`config.mk`:
```
export PLATFORM = asap7
export DESIGN_NAME = wb_spram_ctrl
export DESIGN_NICKNAME = d
export VERILOG_FILES = /design/src/rtl/wb_spram_pkg.sv /design/src/rtl/wb_spram_ctrl.sv
export SDC_FILE = /design/constraint.sdc
export NUM_CORES = 1
export LEC_CHECK = 0
export BUFFER_PORTS_ARGS = -buffer_cell BUFx4_ASAP7_75t_R
export CAP_MARGIN = 40
export CORE_ASPECT_RATIO = 1.1
export CORE_MARGIN = 2
export CORE_UTILIZATION = 45
export CORNER = TC
export CTS_CLUSTER_SIZE = 25
export DETAILED_ROUTE_END_ITERATION = 10
export HOLD_SLACK_MARGIN = 2.0
export PLACE_DENSITY = 0.82
export SYNTH_ARGS = -nofsm -noshare
export SYNTH_HDL_FRONTEND = slang
export SYNTH_SLANG_ARGS = --single-unit
```
`constraint.sdc`:
```
# times in ps, capacitances in fF
create_clock -name clock -period 480 [get_ports clock]
set_input_delay 144 -clock clock [delete_from_list [all_inputs] [get_ports clock]]
set_output_delay 144 -clock clock [all_outputs]
set_load 1 [all_outputs]
```
`src/rtl/wb_spram_pkg.sv`:
```
// wb_spram_pkg: shared types and helpers for the Wishbone single-port RAM controller
package wb_spram_pkg;

  typedef enum logic [1:0] {
    IDLE,
    RMW,
    RDACK,
    WRACK
  } state_t;

  function automatic logic [7:0] lane_merge(
    input logic [7:0] old_b,
    input logic [7:0] new_b,
    input logic       sel
  );
    return sel ? new_b : old_b;
  endfunction

endpackage

```
`src/rtl/wb_spram_ctrl.sv`:
```
// wb_spram_ctrl: Wishbone classic slave fronting a synchronous single-port RAM, with read-modify-write for partial writes
module wb_spram_ctrl
  import wb_spram_pkg::*;
#(
  parameter int ADDR_WIDTH = 15,
  parameter int DATA_WIDTH = 16,
  parameter int SEL_WIDTH  = DATA_WIDTH / 8
) (
  input  logic                  clock,
  input  logic                  reset_n,
  input  logic                  wb_cyc_i,
  input  logic                  wb_stb_i,
  input  logic                  wb_we_i,
  input  logic [ADDR_WIDTH-1:0] wb_adr_i,
  input  logic [SEL_WIDTH-1:0]  wb_sel_i,
  input  logic [DATA_WIDTH-1:0] wb_dat_i,
  output logic [DATA_WIDTH-1:0] wb_dat_o,
  output logic                  wb_ack_o,
  output logic [ADDR_WIDTH-1:0] ram_address,
  output logic [DATA_WIDTH-1:0] ram_data,
  input  logic [DATA_WIDTH-1:0] ram_q,
  output logic                  ram_wren,
  output logic                  ram_cen
);

  state_t                  state_q, state_d;
  logic [ADDR_WIDTH-1:0]   adr_q, adr_d;
  logic [DATA_WIDTH-1:0]   merged;
  logic [DATA_WIDTH-1:0]   data_c;
  logic                    cen_c, wren_c;
  logic                    req;

  assign req = wb_cyc_i & wb_stb_i;

  for (genvar g = 0; g < SEL_WIDTH; g++) begin : g_lane
    assign merged[8*g +: 8] = lane_merge(ram_q[8*g +: 8], wb_dat_i[8*g +: 8], wb_sel_i[g]);
  end

  // next state, captured address and the RAM port request for this cycle
  always_comb begin
    state_d = state_q;
    adr_d   = adr_q;
    cen_c   = 1'b0;
    wren_c  = 1'b0;
    data_c  = '0;
    case (state_q)
      IDLE: if (req) begin
        adr_d = wb_adr_i;
        if (!wb_we_i) begin
          cen_c   = 1'b1;
          state_d = RDACK;
        end else if (&wb_sel_i) begin
          cen_c   = 1'b1;
          wren_c  = 1'b1;
          data_c  = wb_dat_i;
          state_d = WRACK;
        end else if (~|wb_sel_i) begin
          state_d = WRACK;
        end else begin
          cen_c   = 1'b1;
          state_d = RMW;
        end
      end
      RMW: begin
        cen_c   = wb_cyc_i;
        wren_c  = wb_cyc_i;
        data_c  = wb_cyc_i ? merged : '0;
        state_d = wb_cyc_i ? WRACK : IDLE;
      end
      default: state_d = IDLE;
    endcase
  end

  // state and address registers; async reset parks the FSM in IDLE
  always_ff @(posedge clock or negedge reset_n) begin
    if (!reset_n) begin
      state_q <= IDLE;
      adr_q   <= '0;
    end else begin
      state_q <= state_d;
      adr_q   <= adr_d;
    end
  end

  // every output is forced low while reset is asserted
  assign ram_cen     = reset_n & cen_c;
  assign ram_wren    = reset_n & wren_c;
  assign ram_data    = reset_n ? data_c : '0;
  assign ram_address = !reset_n ? '0 : (state_q == IDLE) ? wb_adr_i : adr_q;
  assign wb_ack_o    = reset_n & req & ((state_q == RDACK) | (state_q == WRACK));
  assign wb_dat_o    = (reset_n && state_q == RDACK) ? ram_q : '0;

endmodule
```
==> results of run 1 <==
==> through the flow <==
step | total power [mW] | setup WS, ps | util (%)
after floorplan | 0.09184 | 48.87 | -
after global placement | 0.1202 | 8.450 | 74.22
after detailed placement | 0.1208 | 5.463 | 74.22
after CTS | 0.1495 | 5.381 | 75.14
after global routing | 0.1542 | 0.6894 | 75.14
final | 0.1489 | 3.711 | 75.14
==> power by group <==
part	internal, mW	leakage (nW)	switching, mW	total (mW)
logic	0.0412	30.0	0.0262	0.0673
registers	0.0448	2.87	0.00772	0.0526
clock network	0.0152	0.512	0.0139	0.0290
==> path summary, 6_finish.rpt <==
kind,from,end,cells after the start
max,wb_stb_i,ram_data[15],5
min,adr_q[5],adr_q[5],2
max reg2reg,state_q[1],adr_q[13],4
min reg2reg,adr_q[5],adr_q[5],2
max in group asynchronous,reset_n,adr_q[12],2
min in group asynchronous,reset_n,state_q[0],1
==> area by class of cell <==
class | count | area (um^2)
multi-input cells | 141 | 14.06
clock buffers | 4 | 0.4228
tie cells | 17 | 0.7436
well taps | 52 | 1.516
fillers | 253 | 11.40
inverters | 5 | 0.2187
repair buffers | 108 | 11.07
flip-flops and latches | 17 | 6.444
==> cells in the mapped netlist <==
cell type	instances
DFFASRHQNx1	17
AND3x1	3
OA21x2	4
NOR2x1	15
AND5x2	1
AND4x2	1
AO22x1	6
XNOR2x2	1
OA211x2	16
AO22x2	10
AO21x1	32
AND2x2	32
INVx1	5
BUFx3	1
NAND2x1	16
OR2x2	1
AND4x1	3
TIEHIx1	1
BUFx2	12
==> worst min-delay path, cell delays in order, from the launching register on <==
cell and delay (ps):
DFFASRHQNx1 64, NOR2x1 14, AO21x1 19
==> placed cells by master, fill, tap and decap left out <==
| master | instances |
|---|---|
| AND2x2 | 32 |
| AND3x1 | 3 |
| AND4x1 | 3 |
| AND4x2 | 1 |
| AND5x2 | 1 |
| AO21x1 | 32 |
| AO22x1 | 6 |
| AO22x2 | 10 |
| BUFx10 | 1 |
| BUFx2 | 3 |
| BUFx3 | 3 |
| BUFx4 | 103 |
| BUFx6f | 2 |
| DFFASRHQNx1 | 17 |
| INVx1 | 5 |
| NAND2x1 | 16 |
| NOR2x1 | 15 |
| OA211x2 | 16 |
| OA21x2 | 4 |
| OR2x2 | 1 |
| TIEHIx1 | 17 |
| XNOR2x2 | 1 |
==> routing by layer <==
| layer | global-route usage (%) | vias to the layer above |
|---|---|---|
| M2 | 14.71 | 1136 |
| M3 | 13.27 | 194 |
| M6 | 0 | 0 |
| M7 | 0 | - |
| M1 | - | 838 |
| M4 | 4.145 | 59 |
| M5 | 3.156 | 0 |
==> cells by family after synthesis <==
family          synth area share (%)
simple gates                   30.27
xor+xnor                      0.7383
flops                          29.66
compound gates                 33.69
other cells                   0.2013
buf+inv                        5.436
==> flip-flops by register name, summed over array words and instances, names as in the netlist <==
name and flops:
adr_q 15, state_q 2
==> flow_metrics.tcl, run 1 <==
set metrics [dict create \
    finalCritPeriodShare_pct 99.23 \
    finalHoldViolCount 0 \
    status "finished clean" \
    ys_top_cells_by_area "DFFASRHQNx1, AND2x2, AO21x1" \
    crit_buf_inv 2 \
    cts_resized 0 \
    final_max_slew_viol_count 0 \
    path_cells "BUFx4, AND4x2, AND5x2, AO22x1, BUFx4" \
    vias 2227 \
    ios 104 \
    max_slew.worst_pin.slew_ps 110.4 \
    hpwl_um 604.9 \
    synth.distinct_cells 19 \
    first_iter_violations 76 \
    power_leakage_nw 33.40 \
    worst_path_max_delay_cell "AND5x2" \
    postRouteWirelength_um 723 \
    cp_data_required_time_ps 336 \
    die_w_um 10.62 \
    final_area_um2 34.47 \
    cts_root_buf "BUFx2" \
    max_freq_ghz 2.100 \
    arrival_ps 332 \
    diodes 0 \
    synth_top_area_share_pct 29.66 \
    clk_latency_ps 46 \
    post-route-drc-count 0 \
    cts_buffer_depth 2 \
    rows 26 \
    clk_pin_slew_worst_paths_ps 33 \
    cp_slowest_stage_delay_ps 64 \
    core_area_um2 45.87 \
    final_layout_size_suffix_gt1_share_pct 60.96 \
    worst_clock_skew_ps 4.186 \
    drv_cap 0 \
    grt_usage_pct 7.186 \
    grt-ovfl-total 0 \
    path_class "input port to primary output" \
    crit_top_cell "BUFx4" \
    period_minus_slack_ps 476.3 \
    port_buffers 103 \
    synthCells 177 \
    wire_per_inst_um 2.102 \
    die_y_um 11.29 \
    cts_buffers 3 \
    area_growth_syn_to_layout_pct 58.66 \
    postCtsSetupRepairBufs 0 \
    maxSlewHeadroom_pct 65.50 \
    whs_ps 78.43 \
    setup_tns_ps 0 \
    grt_pass1_wl_um 1102 \
    highest_layer "M5" \
    rsz0062_at_grt "false" \
    cts_sinks 17 \
    ys_seq_area_share_pct 29.66 \
    wl_m4_um 100 \
    cp_max_fo 16 \
    postCtsHoldBufs 0 \
    avgViaCountPerCell 6.474 \
    grt_pass1_vias 1996 \
    ys_ff_latch 17 \
    cts_tree "done" \
    nNetsFinal 347 \
    drtPass1Iterations 2 \
    syn_area_um2 21.72 \
    wl_m2_um 254 \
    ys_warn_count 1 \
    setup_viol 0 \
    htree_levels 1 \
    power_density_nw_per_um2 4321 \
    grt_max_degree 33 \
    postRouteAntennaNets 0 \
    hp-class "flip-flop to flip-flop" \
    synth.avg_cell_area_um2 0.1227 \
    initial_core_util_pct 47.36 \
    stdcell_count 344 \
    ir_drop_v 0.001292 \
    crit_path_start_kind "input port" \
    cp_top_family "simple AND/OR/NAND/NOR gates" \
    place_area_um2 34.04 \
    gp_congestion 0.5646 \
    endpoint_kind "primary output" \
    m3_length_um 314 \
    rrSetupSlack_ps 263 \
    dieArea_um2 119.9 \
    dp.cells 340 \
    synth_area_leader_cell "DFFASRHQNx1" \
]
No activity file was read; power rests on OpenSTA's default activity.
==> run 2, diff against run 1 <==
==> constraint.sdc (replaced) <==
# times in ps, capacitances in fF
create_clock -name clock -period 480 [get_ports clock]
set_input_delay 72 -clock clock [delete_from_list [all_inputs] [get_ports clock]]
set_output_delay 72 -clock clock [all_outputs]
set_load 1 [all_outputs]
==> run 2 against run 1 <==
Effect of this change: combinational power is 2% lower; die area did not move; sequential power about the same; highest routed layer unchanged; via count shrank 4.4%; count of clock-buffer cells in the layout unchanged; critical path type is now flip-flop to primary output; first-iteration DRC count is 45% lower.
==> flow_metrics.tcl, run 2 (synthesized netlist as in run 1, its figures left out) <==
set metrics [dict create \
    status "finished clean" \
    rows 26 \
    wire_per_inst_um 2.050 \
    cts_buffer_depth 2 \
    r2r_end "adr_q[10]" \
    mostFrequentLayoutCells "BUFx4, AND2x2, AO21x1" \
    clk_latency_ps 46 \
    setup_tns_ps 0 \
    finalCritPeriodShare_pct 80.32 \
    rr_worst_depth 4 \
    rsz0062_at_grt "false" \
    nNetsFinal 344 \
    fillers 267 \
    rrSetupSlack_ps 241 \
    grt_pass1_wl_um 1046 \
    worst_clock_skew_ps 3.893 \
    cts_tree "done" \
    regMostFlops "adr_q" \
    worst_path_max_delay_cell "DFFASRHQNx1" \
    diodes 0 \
    grt-ovfl-total 0 \
    maxSlewHeadroom_pct 65.44 \
    ios 104 \
    crit_buf_inv 2 \
    postRouteAntennaNets 0 \
    cp_slowest_stage_delay_ps 83 \
    cts_buffers 3 \
    power_leakage_nw 32.76 \
    period_minus_slack_ps 385.5 \
    cp_max_fo 32 \
    die_y_um 11.29 \
    ff_latch_area_um2 6.444 \
    path_class "flip-flop to primary output" \
    htree_levels 1 \
    final_max_slew_viol_count 0 \
    core_area_um2 45.87 \
    cp_data_required_time_ps 408 \
    arrival_ps 314 \
    cts_resized 0 \
    layout_commonest_cell "BUFx4" \
    finalHoldViolCount 0 \
    stdcell_count 341 \
    port_buffers 103 \
    final_layout_size_suffix_gt1_share_pct 60.55 \
    power_density_nw_per_um2 4325 \
    max_freq_ghz 2.594 \
    gp_congestion 0.5416 \
    utilization_pct 74.32 \
    hp-class "input port to asynchronous set/reset pin" \
    first_iter_violations 42 \
    avgViaCountPerCell 6.240 \
    postCtsHoldBufs 0 \
    setup_viol 0 \
    area_growth_syn_to_layout_pct 56.91 \
    dieArea_um2 119.9 \
    ir_drop_v 0.001079 \
    postRouteWirelength_um 699 \
    largest_register_ffs 15 \
    cts_root_buf "BUFx2" \
    endpoint_kind "primary output" \
    clk_pin_slew_worst_paths_ps 32 \
    cts_sinks 17 \
    post-route-drc-count 0 \
    r2r_start "state_q[1]" \
    die_w_um 10.62 \
    initial_core_util_pct 47.36 \
    grt_pass1_vias 1931 \
    max_slew.worst_pin.slew_ps 110.6 \
    path_cells "AND4x2, BUFx3, AND4x1, OA21x2, BUFx4" \
    cp_top_family "simple AND/OR/NAND/NOR gates" \
    grt_max_degree 39 \
    drv_cap 0 \
    hpwl_um 587.7 \
    multiInputGateArea_um2 14.06 \
    crit_path_start_kind "flip-flop" \
    vias 2128 \
    grt_usage_pct 6.900 \
    drtPass1Iterations 4 \
    top_regs "adr_q (15), state_q (2)" \
    postCtsSetupRepairBufs 0 \
    dp.cells 337 \
    fin_total_pwr_mw 0.1474 \
]
## run 2: changes by cell type in the layout (fill, tap and decap cells not counted)
cell    delta
BUFx6f     -2
BUFx3      -1
## run 2: metal layers
layer	track usage (%)	wire length (um)	vias to the layer above
M1	-	-	832
M2	14.07	257	1086
M3	12.65	297	151
M4	4.010	88	59
M5	3.191	56	0
M6	0	0	0
M7	0	0	-
## run 2: final cells by class
type	count	share of cell area (%)
repair buffers	105	31.35
multi-input cells	141	41.23
inverters	5	0.6416
clock buffers	4	1.240
flip-flops and latches	17	18.91
well taps	52	4.448
tie cells	17	2.181
## run 2: how the worst max path moves through the flow
stage / start / endpoint / depth (start not counted)
after floorplan: state_q[1] / ram_data[10] / 4
after CTS: state_q[1] / ram_wren / 5
final: state_q[1] / ram_wren / 5
after detailed placement: wb_cyc_i / ram_wren / 6
after global placement: wb_cyc_i / ram_wren / 6
after global routing: state_q[1] / ram_wren / 5
## run 2: power breakdown
part	internal [mW]	total, mW	switching (mW)
registers	0.0448	0.0526	0.00777
logic	0.0405	0.0659	0.0254
clock network	0.0152	0.0289	0.0137
total	0.100	0.147	0.0469
## run 2: metrics by stage
stage / setup WS (ps) / hold slack, ps / area, um^2
global placement: 135.8 / 79.44 / 33.67
CTS: 90.97 / 31.46 / 34.09
global route: 81.59 / 29.39 / 34.09
floorplan: 185.3 / 50.84 / 22.42
detailed placement: 133.2 / 79.31 / 33.67
finish: 94.48 / 29.28 / 34.09
==> run 3, diff against run 2 <==
--- a/config.mk
+++ b/config.mk
@@ -5,6 +5,7 @@
 export SDC_FILE = /design/constraint.sdc
 export NUM_CORES = 1
 export LEC_CHECK = 0
+export ABC_AREA = 1
 export BUFFER_PORTS_ARGS = -buffer_cell BUFx4_ASAP7_75t_R
 export CAP_MARGIN = 40
 export CORE_ASPECT_RATIO = 1.1
@@ -14,7 +15,7 @@
 export CTS_CLUSTER_SIZE = 25
 export DETAILED_ROUTE_END_ITERATION = 10
 export HOLD_SLACK_MARGIN = 2.0
-export PLACE_DENSITY = 0.82
+export PLACE_DENSITY = 0.77
 export SYNTH_ARGS = -nofsm -noshare
 export SYNTH_HDL_FRONTEND = slang
 export SYNTH_SLANG_ARGS = --single-unit
==> constraint.sdc (replaced) <==
# times in ps, capacitances in fF
create_clock -name clock -period 360 [get_ports clock]
set_input_delay 54 -clock clock [delete_from_list [all_inputs] [get_ports clock]]
set_output_delay 54 -clock clock [all_outputs]
set_load 1 [all_outputs]
==> run 3 against run 2 <==
Effect of this change: global-route usage down 0.62 points; sequential power grew 130%; via count rose by 12%; die area is 19% higher; sequential cell count did not move; cell area up 18%; first-iteration DRC count rose by 60%; utilization decreased by 7.6 points; count of clock-buffer cells in the layout unchanged.
==> flow_metrics.tcl, run 3 <==
set metrics [dict create \
    maxSlewHeadroom_pct 56.06 \
    endpoint_kind "primary output" \
    final_layout_size_suffix_gt1_share_pct 39.94 \
    gp_congestion 0.5413 \
    wire_per_inst_um 1.806 \
    worst_clock_skew_ps 3.707 \
    power_density_nw_per_um2 10070 \
    max_freq_ghz 2.932 \
    synth.avg_cell_area_um2 0.1197 \
    setup_viol 0 \
    grt_pass1_vias 2345 \
    die_y_um 12.31 \
    vias 2389 \
    crit_path_start_kind "flip-flop" \
    ys_ff_latch 17 \
    clk_pin_slew_worst_paths_ps 29 \
    synthCells 236 \
    hp-class "input port to asynchronous set/reset pin" \
    htree_levels 1 \
    max_slew.worst_pin.slew_ps 140.6 \
    initial_core_util_pct 46.81 \
    cts_buffers 3 \
    dieArea_um2 142.3 \
    synthMostInstantiatedCell "NAND2x1" \
    path_class "flip-flop to primary output" \
    cts_buffer_depth 2 \
    first_iter_violations 67 \
    finalHoldViolCount 0 \
    synth_area_leader_cell "DFFASRHQNx1" \
    postRouteAntennaNets 0 \
    post-route-drc-count 0 \
    port_buffers 103 \
    arrival_ps 287 \
    grt-ovfl-total 0 \
    layout_commonest_cell "BUFx4" \
    diodes 0 \
    synth_top_area_share_pct 22.81 \
    ir_drop_v 0.003234 \
    synth-xor-area-share_pct 0 \
    ios 104 \
    rr_worst_depth 5 \
    largest_register_ffs 15 \
    cp_data_required_time_ps 306 \
    synth-adder-area-share_pct 0 \
    fillers 383 \
    fin_total_pwr_mw 0.4055 \
    yosys.area_share.simple_pct 34.57 \
    mostFrequentLayoutCells "BUFx4, NAND2x1, AOI21x1" \
    ys_warn_count 1 \
    ys_top_cells_by_area "DFFASRHQNx1, AOI21x1, NAND2x1" \
    multiInputGateArea_um2 18.69 \
    grt_max_degree 34 \
    stdcell_count 408 \
    rsz0062_at_grt "false" \
    nNetsFinal 403 \
    ys_top_cells_by_count "NAND2x1, AOI21x1, NOR2x1" \
    drv_cap 0 \
    ys_async_sr_fraction_pct 100.0 \
    ff_latch_area_um2 6.444 \
    status "finished clean" \
    power_leakage_nw 34.70 \
    cts_tree "done" \
    ys_seq_area_share_pct 22.81 \
    drtPass1Iterations 2 \
    synth.distinct_cells 23 \
    syn_area_um2 28.26 \
    synth_ff_type "DFFASRHQNx1" \
    area_growth_syn_to_layout_pct 42.47 \
    final_max_slew_viol_count 0 \
    cts_root_buf "BUFx2" \
    period_minus_slack_ps 341.0 \
    cp_max_fo 15 \
    postCtsSetupRepairBufs 0 \
    dp.cells 404 \
    clk_latency_ps 44 \
    hpwl_um 626.9 \
    die_w_um 11.56 \
    avgViaCountPerCell 5.855 \
    rows 30 \
    postRouteWirelength_um 737 \
    core_area_um2 60.36 \
    setup_tns_ps 0 \
    grt_usage_pct 6.278 \
    top_regs "adr_q (15), state_q (2)" \
    grt_pass1_wl_um 1178 \
    finalCritPeriodShare_pct 94.73 \
    synth_compound_area_share_pct 31.53 \
    cts_sinks 17 \
    regMostFlops "adr_q" \
    synth_comb_area_leader "simple AND/OR/NAND/NOR gates" \
]
-- run 3: worst paths after layout --
| path | from | end | slack [ps] |
|---|---|---|---|
| worst min-delay path | reset_n | adr_q[7] | 10 |
| worst max register to register | state_q[1] | state_q[1] | 102 |
| max in group asynchronous | reset_n | adr_q[0] | 331 |
| worst max-delay path | state_q[1] | ram_wren | 19 |
| worst min register to register | adr_q[5] | adr_q[5] | 78 |
| min in group clock | wb_adr_i[8] | adr_q[8] | 35 |
-- run 3: routing by layer --
metal	part of all wire (%)	track usage [%]	wire, um
M7	0	0	0
M6	0	0	0
M5	6.1	2.076	45
M4	19	6.739	142
M3	40	10.71	292
M2	35	11.74	257
-- run 3: layout make-up --
type	count	area share [%]
tie	17	1.847
multi-input combinational	176	46.43
clock buffer	4	0.7244
tap	60	4.346
sequential	17	16.01
timing repair buffer	112	28.21
inverter	22	2.427
-- run 3: power by group --
part / switching [mW] / internal, mW
sequential: 0.0258 / 0.0928
combinational: 0.127 / 0.132
clock: 0.0168 / 0.0113
total: 0.169 / 0.236
-- run 3: what timing repair did --
action                     4_1_cts  5_1_grt
hold buffers                     0        0
setup endpoints to repair        0        1
resized for setup                0        1
-- run 3: logic make-up (layout without fill, tap and decap cells) --
logic type / count (synthesis) / after routing
and+or+nand+nor: 94 / 94
other: 1 / 17
AOI/OAI and AO/OA: 82 / 82
DFF: 17 / 17
buffers and inverters: 42 / 138
-- run 3: stage by stage --
stage,setup WS [ps],hold slack [ps],utilization [%],area [um^2]
floorplan,110.4,32.84,-,28.96
global placement,46.78,63.71,66.18,39.95
detailed placement,45.68,63.89,66.18,39.95
CTS,14.68,10.54,66.67,40.24
global route,6.589,7.472,66.69,40.26
finish,18.97,9.812,66.69,40.26
-- run 3: critical path, cell delays in order (launching register included) --
cell         delay (ps)
DFFASRHQNx1          81
NAND2x2              24
NOR2x2               29
BUFx3                43
NAND2x1              19
AOI21x1              12
BUFx4                33
